===== src/rtl/pmem_arbiter.sv =====
// Two-way arbiter sharing one physical-memory port between the I-cache and the D-cache.
// Define ARB_ROUND_ROBIN_EN for round-robin on contention; default build gives the D-cache fixed priority.
module pmem_arbiter #(
    parameter int ADDR_W = 32,
    parameter int LINE_W = 256
) (
    input  logic              clk,
    input  logic              rst,
    input  logic              i_pmem_read,
    input  logic [ADDR_W-1:0] i_pmem_address,
    output logic [LINE_W-1:0] i_pmem_rdata,
    output logic              i_pmem_resp,
    input  logic              d_pmem_read,
    input  logic              d_pmem_write,
    input  logic [ADDR_W-1:0] d_pmem_address,
    input  logic [LINE_W-1:0] d_pmem_wdata,
    output logic [LINE_W-1:0] d_pmem_rdata,
    output logic              d_pmem_resp,
    output logic              pmem_read,
    output logic              pmem_write,
    output logic [ADDR_W-1:0] pmem_address,
    output logic [LINE_W-1:0] pmem_wdata,
    input  logic [LINE_W-1:0] pmem_rdata,
    input  logic              pmem_resp
);

    typedef enum logic [1:0] {
        IDLE    = 2'd0,
        SERVE_I = 2'd1,
        SERVE_D = 2'd2
    } state_t;

    state_t state;
    logic   last_grant_d;
    logic   d_req;
    logic   pick_d;
    logic   done;

    assign d_req = d_pmem_read | d_pmem_write;
    assign done  = (state != IDLE) && pmem_resp;

`ifdef ARB_ROUND_ROBIN_EN
    // On contention the side that did not win last time goes next.
    assign pick_d = d_req & (~i_pmem_read | ~last_grant_d);
`else
    assign pick_d = d_req;
`endif

    always_ff @(posedge clk) begin
        if (rst) begin
            state        <= IDLE;
            last_grant_d <= 1'b0;
        end else begin
            last_grant_d <= done ? (state == SERVE_D) : last_grant_d;
            case (state)
                IDLE: begin
                    if (pick_d)
                        state <= SERVE_D;
                    else if (i_pmem_read)
                        state <= SERVE_I;
                end
                SERVE_I: if (pmem_resp) state <= IDLE;
                SERVE_D: if (pmem_resp) state <= IDLE;
                default: state <= IDLE;
            endcase
        end
    end

    assign i_pmem_rdata = pmem_rdata;
    assign d_pmem_rdata = pmem_rdata;

    // Everything is forced quiet while rst is high, so a resp arriving during reset is dropped.
    always_comb begin
        pmem_read    = 1'b0;
        pmem_write   = 1'b0;
        pmem_address = '0;
        pmem_wdata   = '0;
        i_pmem_resp  = 1'b0;
        d_pmem_resp  = 1'b0;
        if (!rst) begin
            case (state)
                SERVE_I: begin
                    pmem_read    = i_pmem_read;
                    pmem_address = i_pmem_address;
                    i_pmem_resp  = pmem_resp;
                end
                SERVE_D: begin
                    pmem_read    = d_pmem_read & ~d_pmem_write;
                    pmem_write   = d_pmem_write;
                    pmem_address = d_pmem_address;
                    pmem_wdata   = d_pmem_wdata;
                    d_pmem_resp  = pmem_resp;
                end
                default: ;
            endcase
        end
    end

endmodule

===== config.mk =====
export PLATFORM = ihp-sg13g2
export DESIGN_NAME = pmem_arbiter
export DESIGN_NICKNAME = d
export VERILOG_FILES = /design/src/rtl/pmem_arbiter.sv
export SDC_FILE = /design/constraint.sdc
export NUM_CORES = 1
export LEC_CHECK = 0
export ABC_AREA = 1
export BUFFER_PORTS_ARGS = -buffer_cell sg13g2_buf_2
export CORE_AREA = 18 18 457 460
export CTS_BUF_LIST = sg13g2_buf_8
export CTS_CLUSTER_DIAMETER = 200
export DETAILED_ROUTE_END_ITERATION = 12
export DIE_AREA = 0 0 475 478
export GPL_ROUTABILITY_DRIVEN = 0
export SYNTH_ARGS = -nofsm -noshare
export SYNTH_HDL_FRONTEND = slang
export SYNTH_SLANG_ARGS = --single-unit

===== constraint.sdc =====
create_clock -name clk -period 0.8 [get_ports clk]
set_input_delay 0 -clock clk [delete_from_list [all_inputs] [get_ports clk]]
set_output_delay 0 -clock clk [all_outputs]
set_load 0.01 [all_outputs]

==> results_dict.tcl, run 1 <==
set metrics [dict create \
    violations "setup timing" \
    drc 0 \
    cts_buffer_depth 2 \
    slew_violations 0 \
    port_buffers 617 \
    viasPerCell 6.298 \
    min_period_ns 1.188 \
    clock_sinks 2 \
    grt_max_degree 12 \
    required_ns 0.80 \
    numCtsBuffers 3 \
    slew_headroom_pct 93.14 \
    grt_antenna_before_repair 1 \
    clock_skew_ns 0.0009683 \
    syn_inst 903 \
    largest_reg_flops 2 \
    setup_violations 293 \
    tapCellCount 0 \
    yosysWarnings 1 \
    vias 6896 \
    nNetsFinal 1679 \
    critPathLaunchType "register" \
    clock_latency_ns 0.12 \
    setup_ws_ns -0.3879 \
    drv_fanout 0 \
    worstPathArrival_ns 1.19 \
    grt_pass1_wl_um 171600 \
    syn_avg_cell_area_um2 9.440 \
    fill_cells 14640 \
    path_class "reg -> out" \
    firstDrtPassIters 4 \
    ctsHoldBuffers 0 \
    ff2ff_path_depth 8 \
    finalHoldViolCount 0 \
    drt-total-wl_um 157200 \
    grt_pass1_vias 7016 \
    p_sw_w 0.002135 \
    die_y_um 478 \
    ios 1386 \
    cts_tree "built" \
    postPlaceCellArea_um2 11280 \
    cp.depth 11 \
    max_stage_delay_ns 0.18 \
    crit_fanout 7 \
    clkSlewWorstSetupHoldPaths_ns 0.02 \
    post_drt_wl_per_cell_um 143.5 \
    netlist_area_um2 8524 \
    seq_power_share_pct 2.9 \
    p_int_w 0.003393 \
    cts_max_level 1 \
    synth_cell_types 23 \
    fp.coreArea_um2 192400 \
    regMostFlops "state" \
    yosys_register_bits 2 \
    outcome "finished, violations left" \
    crit_chain "inv_2 > nand2_2 > inv_4 > nand2b_2 > buf_8 > buf_16 > buf_1 > buf_16 > buf_16 > nor2b_2 > buf_16" \
    rsz0062_at_grt "yes" \
    endpoint_kind "output pin" \
    period_share_pct 148.5 \
    ys_seq_area_share_pct 1.150 \
    initial_utilization_pct 4.431 \
    grt_usage_pct 8.468 \
    leakagePower_nw 11230 \
    worstMarginPinSlew_ns 0.1720 \
    syn2layout_area_growth_pct 84.48 \
    drive_above_1_share_pct 90.23 \
    stdcell_area_um2 15730 \
    min_path_cells 0 \
    peakVddDrop_mv 7.602 \
    antennaDiodeCount 0 \
    switching_share_pct 38.55 \
    power_frac_comb_pct 90.9 \
    hp-class "in -> out" \
    dieArea_um2 227100 \
    drtIter0Drc 466 \
    maxCapViolCount 0 \
    row_count 116 \
    ant_nets 0 \
    crit_slowest_cell "dfrbpq_2" \
    crit_buf_inv 8 \
    die_w_um 475 \
    p_per_area_nw_per_um2 352.2 \
    crit_family "buffers and inverters" \
    hpwl_um 150600 \
    gr-total-overflow 0 \
    power_frac_clock_pct 6.2 \
    top_regs "state x2" \
    cts_root_buf "buf_8" \
    max_freq_mhz 841.8 \
    post-place-ws_ns -0.4841 \
    cp_common_cell "buf_16" \
]
## cell usage after synthesis (all sizes together)
cell	n	area (µm²)
xor2	1	14.52
and2	1	9.072
a22oi	32	347.2
inv	7	47.17
nand3	2	18.14
o21ai	1	9.072
dfrbpq	2	97.98
buf	551	4485
tiehi	1	7.258
a21oi	3	27.22
nor2	36	261.3
nand2	8	61.69
nor3	1	9.072
nand2b	1	14.52
nor2b	256	3114
## power groups by stage
stage | Sequential (W) | Combinational, W | Clock (W)
5_1_grt | 0.000159 | 0.00526 | 0.000344
6_report | 0.000158 | 0.00504 | 0.000344
3_5_place_dp | 0.000156 | 0.00352 | 0
2_1_floorplan | 0.000160 | 0.00223 | 0
4_1_cts | 0.000157 | 0.00410 | 0.000335
3_3_place_gp | 0.000157 | 0.00353 | 0
## cell type report
type | instances | area [µm²] | area share, %
repair buffers | 739 | 11430 | 72.70
flip-flops and latches | 2 | 101.6 | 0.6461
clock buffers | 3 | 70.76 | 0.4500
multi-input cells | 342 | 4050 | 25.75
inverters | 7 | 56.25 | 0.3577
tie cells | 2 | 14.52 | 0.09230
## timing repair
| item | in CTS | in global routing |
|---|---|---|
| setup endpoints to repair | 294 | 294 |
| setup buffers | 15 | 26 |
| pin swaps | 6 | 11 |
| resized for setup | 205 | 249 |
## path summary, 6_finish.rpt
kind,start,endpoint,slack [ns]
setup / recovery,state[0],pmem_wdata[245],-0.39
hold reg to reg,state[0],state[0],0.51
hold / removal,pmem_rdata[130],i_pmem_rdata[130],0.00001
setup reg to reg,state[1],state[1],-0.11
## cells by family (layout without fill, tap and decap cells)
| kind of cell | after synthesis | after routing | share of synthesized area (%) |
|---|---|---|---|
| AOI/OAI and AO/OA | 36 | 36 | 4.499 |
| xor gates and xnor gates | 1 | 1 | 0.1703 |
| buffers and inverters | 558 | 749 | 53.18 |
| DFF | 2 | 2 | 1.150 |
| other | 1 | 2 | 0.08515 |
| and+or+nand+nor | 305 | 305 | 40.92 |
## metrics by stage
| stage | util, % | setup TNS, ns | std cells | power, W | hold slack [ns] |
|---|---|---|---|---|---|
| after floorplan | - | 0 | 904 | 0.002394 | 0.06692 |
| final | 8.175 | -79.82 | 1095 | 0.005539 | 0.00001011 |
| after CTS | 6.784 | -110.14 | 1071 | 0.004589 | 0.00005415 |
| after global placement | 5.862 | -80.83 | 1052 | 0.003688 | 0.00005415 |
| after detailed placement | 5.866 | -70.62 | 1053 | 0.003679 | 0.00005415 |
| after global routing | 8.175 | -125.33 | 1095 | 0.005762 | 0.0001178 |
## routing by layer
layer   global-route usage [%]  up-vias  wire length [µm]
Metal1                       -     2618                 -
Metal2                   16.00     3749             65940
Metal3                   15.77      420             80050
Metal4                  0.9601      109              5949
Metal5                   1.054        -              5226
## cells in the final DEF, fill, tap and decap left out, drive strengths merged, types with 2 or more instances in the layout
cell / instances
a21oi: 3
a22oi: 32
buf: 742
dfrbpq: 2
inv: 7
nand2: 8
nand3: 2
nor2: 36
nor2b: 256
tiehi: 2
Note: power is estimated with default switching activity, not from simulation.
==> inputs of run 2 (changes only) <==
Settings changed: PLACE_DENSITY from default to 0.3.
==> results_dict.tcl, run 2 (same netlist as run 1, synthesis figures left out) <==
set metrics [dict create \
    outcome "finished, violations left" \
    violations "setup timing" \
    grt_pass1_vias 7034 \
    port_buffers 617 \
    period_share_pct 138.9 \
    drtIter0Drc 392 \
    rsz0062_at_grt "yes" \
    endpoint_kind "output pin" \
    clock_skew_ns 0.0001832 \
    post_drt_wl_per_cell_um 118.5 \
    grt_pass1_wl_um 144000 \
    viasPerCell 5.720 \
    hp-class "in -> out" \
    dieArea_um2 227100 \
    nNetsFinal 1668 \
    cts_root_buf "buf_8" \
    required_ns 0.80 \
    critPathLaunchType "register" \
    fill_cells 15000 \
    finalHoldViolCount 0 \
    crit_fanout 7 \
    grt_max_degree 9 \
    fin_tns_setup_ns -57.23 \
    regMostFlops "state" \
    hpwl_um 123400 \
    ios 1386 \
    path_class "reg -> out" \
    ant_nets 0 \
    worstPathArrival_ns 1.11 \
    largest_reg_flops 2 \
    top_regs "state x2" \
    holdWs_ns 0.00001009 \
    final_cell_mix "593 x buf_2, 225 x nor2b_2, 47 x buf_4" \
    initial_utilization_pct 4.431 \
    postPlaceCellArea_um2 10900 \
    place_inst 1070 \
    fp.coreArea_um2 192400 \
    antennaDiodeCount 0 \
    grt_antenna_before_repair 5 \
    clkSlewWorstSetupHoldPaths_ns 0.02 \
    worstMarginPinSlew_ns 0.1821 \
    setup_ws_ns -0.3114 \
    max_freq_mhz 899.7 \
    drive_above_1_share_pct 86.16 \
    stdcell_area_um2 12090 \
    power.total_w 0.004150 \
    tapCellCount 0 \
    fin_cells 1084 \
    maxCapViolCount 0 \
    p_per_area_nw_per_um2 343.4 \
    clock_sinks 2 \
    drc 0 \
    firstDrtPassIters 4 \
    vias 6200 \
    cts_max_level 1 \
    min_period_ns 1.111 \
    clock_latency_ns 0.12 \
    leakagePower_nw 11320 \
    drv_fanout 0 \
    syn2layout_area_growth_pct 41.78 \
    numCtsBuffers 3 \
    drt-total-wl_um 128400 \
    row_count 116 \
    ctsHoldBuffers 0 \
    slew_violations 0 \
    cts_buffer_depth 2 \
    cts_tree "built" \
    die_w_um 475 \
    setup_violations 294 \
    die_y_um 478 \
    final_common_cell "buf_2" \
    gr-total-overflow 0 \
    slew_headroom_pct 92.74 \
    peakVddDrop_mv 3.620 \
    grt_usage_pct 6.965 \
]
-- run 2: changes by cell type in the layout (fill, tap and decap cells not counted), moves of 5 or more --
cell / delta
nand2_1: +5
buf_16: -58
buf_2: +98
buf_8: -106
nor2b_1: +23
buf_1: +11
buf_4: +44
nor2b_2: -23
nand2_2: -5
-- run 2: path summary, 6_finish.rpt --
| kind | startpoint | to | slack, ns | depth (start not counted) |
|---|---|---|---|---|
| min | pmem_rdata[47] | i_pmem_rdata[47] | 0.00001 | 0 |
| max reg2reg | state[0] | state[1] | -0.13 | 8 |
| max | state[0] | pmem_wdata[239] | -0.31 | 9 |
| min reg2reg | state[0] | state[0] | 0.44 | 4 |
-- run 2: power breakdown --
part           internal (W)  total, W  switching, W
Clock              0.000273  0.000346     0.0000613
Combinational       0.00199   0.00365       0.00166
Sequential         0.000154  0.000158    0.00000417
Total               0.00242   0.00415       0.00172
-- run 2: layout make-up --
| cell class | count | area, µm² | share of cell area, % |
|---|---|---|---|
| tie cells | 2 | 14.52 | 0.1201 |
| clock buffers | 3 | 70.76 | 0.5855 |
| repair buffers | 728 | 7909 | 65.44 |
| flip-flops and latches | 2 | 101.6 | 0.8407 |
| multi-input cells | 342 | 3930 | 32.52 |
| inverters | 7 | 59.88 | 0.4954 |
-- run 2: routing by layer --
layer / GRT usage [%] / up-vias / wire length (µm)
Metal1: - / 2598 / -
Metal2: 12.84 / 3319 / 53950
Metal3: 13.46 / 219 / 67530
Metal4: 0.5677 / 64 / 2667
Metal5: 0.8306 / - / 4278
-- run 2: timing repair --
item	CTS	global route
setup buffers	13	5
endpoints found under the hold margin	0	0
resized for setup	99	37
pin swaps	4	8
endpoints found under the setup margin	294	294
-- run 2: through the flow --
step                      util, %  worst slack [ns]
after floorplan                 -           0.07154
after global placement      5.660           -0.2780
after detailed placement    5.664           -0.3019
after CTS                   6.154           -0.4092
after global routing        6.283           -0.4446
final                       6.283           -0.3114
-- run 2: critical path, cell delays in order, from the launching register on --
cell and delay, ns:
dfrbpq_2 0.18, inv_2 0.03, nand2_2 0.05, inv_4 0.03, nand2b_2 0.08, buf_4 0.13, buf_16 0.09, buf_2 0.10
nor2b_2 0.16, buf_8 0.13
==> inputs of run 3 (changes only) <==
Settings changed: CELL_PAD_IN_SITES_DETAIL_PLACEMENT from default to 1, CELL_PAD_IN_SITES_GLOBAL_PLACEMENT from default to 1, CORE_AREA 18 18 457 460 to 18 18 453 456, CTS_BUF_LIST sg13g2_buf_8 to sg13g2_buf_2 sg13g2_buf_4 sg13g2_buf_8, DIE_AREA 0 0 475 478 to 0 0 471 474, MAX_ROUTING_LAYER from default to Metal4, PLACE_DENSITY 0.3 to 0.41.
==> results_dict.tcl, run 3 <==
set metrics [dict create \
    port_buffers 617 \
    place_inst 1066 \
    gr-total-overflow 0 \
    yosys_register_bits 2 \
    grt_antenna_before_repair 6 \
    worst-ep-kind "output port" \
    row_count 115 \
    crit_endpoint "pmem_wdata[71]" \
    synth_xor_xnor_area_share_pct 0.1703 \
    die_y_um 474 \
    ys_seq_area_share_pct 1.150 \
    yosys.area_share.simple_pct 40.92 \
    synth_compound_area_share_pct 4.499 \
    cts_root_buf "buf_8" \
    die_w_um 471 \
    synthTopCellsByArea "buf_1 44%, nor2b_2 32%, buf_8 6.6%" \
    grt_usage_pct 9.585 \
    yosysTopAreaCell "buf_1" \
    syn_inst 903 \
    ctsHoldBuffers 0 \
    initial_utilization_pct 4.514 \
    syn_avg_cell_area_um2 9.440 \
    cts_max_level 1 \
    grt_pass1_wl_um 143300 \
    grt_max_degree 9 \
    netlist_area_um2 8524 \
    outcome "stopped before the end" \
    synth_comb_area_leader "buffers and inverters" \
    numCtsBuffers 3 \
    cts_buffer_depth 2 \
    synthMuxAreaShare_pct 0 \
    hpwl_um 119400 \
    grt_pass1_vias 7386 \
    yosysMostFrequentCell "buf_1" \
    ys.flop_type "dfrbpq_1" \
    yosysWarnings 1 \
    clock_sinks 2 \
    synth_commonest_cells "518 x buf_1, 218 x nor2b_2, 38 x nor2b_1" \
    synth_top_area_share_pct 44.11 \
    stop_error "[ERROR DRT-0255] Maze Route cannot find path of net pmem_rdata[229] in worker of routeBox ( 453600 100800 ) ( 471000 151200 )." \
    haltStage "detailed routing" \
    ios 1386 \
    synth_cell_types 23 \
]
## run 3: cell counts after synthesis
Identical to the previous run, type by type.
## run 3: what timing repair did
action,in CTS,in global routing
gates resized for setup,293,66
setup buffers,36,10
pin swaps,9,14
setup endpoints to repair,294,294
hold endpoints to repair,0,0
## run 3: kinds of logic after synthesis
| logic type | Yosys count |
|---|---|
| other | 1 |
| XOR/XNOR | 1 |
| buffers and inverters | 558 |
| AND/OR/NAND/NOR | 305 |
| AO/OA/AOI/OAI | 36 |
| flip-flops | 2 |
## run 3: through the flow
| stage | TNS (ns) | setup slack [ns] | util [%] | cell area [µm²] |
|---|---|---|---|---|
| after floorplan | 0 | 0.07154 | - | 8531 |
| after global placement | -53.25 | -0.5047 | 5.901 | 11140 |
| after detailed placement | -42.64 | -0.4727 | 5.901 | 11140 |
| after CTS | -81.45 | -0.3329 | 7.564 | 14280 |
| after global routing | -89.46 | -0.3706 | 7.860 | 14840 |
## run 3: routing by layer
layer	global-route usage, %
Metal2	12.16
Metal3	14.94
Metal4	0.2790
Metal5	-
==> inputs of run 4 (changes only) <==
Settings changed: CELL_PAD_IN_SITES_DETAIL_PLACEMENT 1 to default, CELL_PAD_IN_SITES_GLOBAL_PLACEMENT 1 to default, CORE_AREA 18 18 453 456 to 18 18 455 458, CTS_BUF_LIST sg13g2_buf_2 sg13g2_buf_4 sg13g2_buf_8 to default, CTS_CLUSTER_DIAMETER 200 to default, DIE_AREA 0 0 471 474 to 0 0 473 476, MAX_ROUTING_LAYER Metal4 to default, PLACE_DENSITY 0.41 to default, PLACE_DENSITY_LB_ADDON from default to 0.15.
Clock period 0.8 ns to 1 ns, I/O delays scaled along.
==> results_dict.tcl, run 4 <==
set metrics [dict create \
    syn_inst 903 \
    ctsHoldBuffers 0 \
    synth_top_area_share_pct 44.11 \
    outcome "stopped before the end" \
    post-place-ws_ns -0.4645 \
    worst-ep-kind "output port" \
    ios 1386 \
    row_count 116 \
    ys_seq_area_share_pct 1.150 \
    grt_usage_pct 6.188 \
    syn_avg_cell_area_um2 9.440 \
    numCtsBuffers 3 \
    cts_max_level 1 \
    yosysWarnings 1 \
    port_buffers 617 \
    grt_pass1_wl_um 129400 \
    grt_pass1_vias 7168 \
    grt_antenna_before_repair 25 \
    yosysMostFrequentCell "buf_1" \
    yosys_register_bits 2 \
    synth_cell_types 23 \
    stop_error "[ERROR DRT-0255] Maze Route cannot find path of net pmem_rdata[23] in worker of routeBox ( 201600 453600 ) ( 252000 476000 )." \
    haltStage "detailed routing" \
    yosysTopAreaCell "buf_1" \
    cts_buffer_depth 2 \
    synthTopCellsByArea "buf_1 44%, nor2b_2 32%, buf_8 6.6%" \
    hpwl_um 108500 \
    gr-total-overflow 0 \
    die_w_um 473 \
    synth_commonest_cells "518 x buf_1, 218 x nor2b_2, 38 x nor2b_1" \
    initial_utilization_pct 4.455 \
    clock_sinks 2 \
    grt_max_degree 9 \
    die_y_um 476 \
    cts_root_buf "buf_16" \
    postPlaceCellArea_um2 10700 \
    ys.flop_type "dfrbpq_1" \
    crit_endpoint "pmem_address[24]" \
    netlist_area_um2 8524 \
]
## run 4: cell counts after synthesis
No cell type changed its count.
## run 4: repair_timing
| action | in CTS | in global routing |
|---|---|---|
| setup buffers | 24 | 34 |
| endpoints found under the hold margin | 0 | 0 |
| resized for setup | 206 | 211 |
| endpoints found under the setup margin | 286 | 293 |
| pin swaps | 5 | 5 |
## run 4: metal layers
| metal | GRT usage, % |
|---|---|
| Metal2 | 9.184 |
| Metal5 | 0.7804 |
| Metal3 | 13.96 |
| Metal4 | 0.1991 |
## run 4: logic make-up after synthesis
family,count (synthesis),synth area share [%]
compound gates,36,4.499
xor+xnor,1,0.1703
buf+inv,558,53.18
flops,2,1.150
other cells,1,0.08515
simple gates,305,40.92
## run 4: metrics by stage
| stage | cells | hold WS (ns) |
|---|---|---|
| 2_1_floorplan | 904 | 0.06692 |
| 3_3_place_gp | 1044 | 0.00005415 |
| 3_5_place_dp | 1050 | 0.00005415 |
| 4_1_cts | 1076 | 0.00005415 |
| 5_1_grt | 1100 | 0.0001073 |
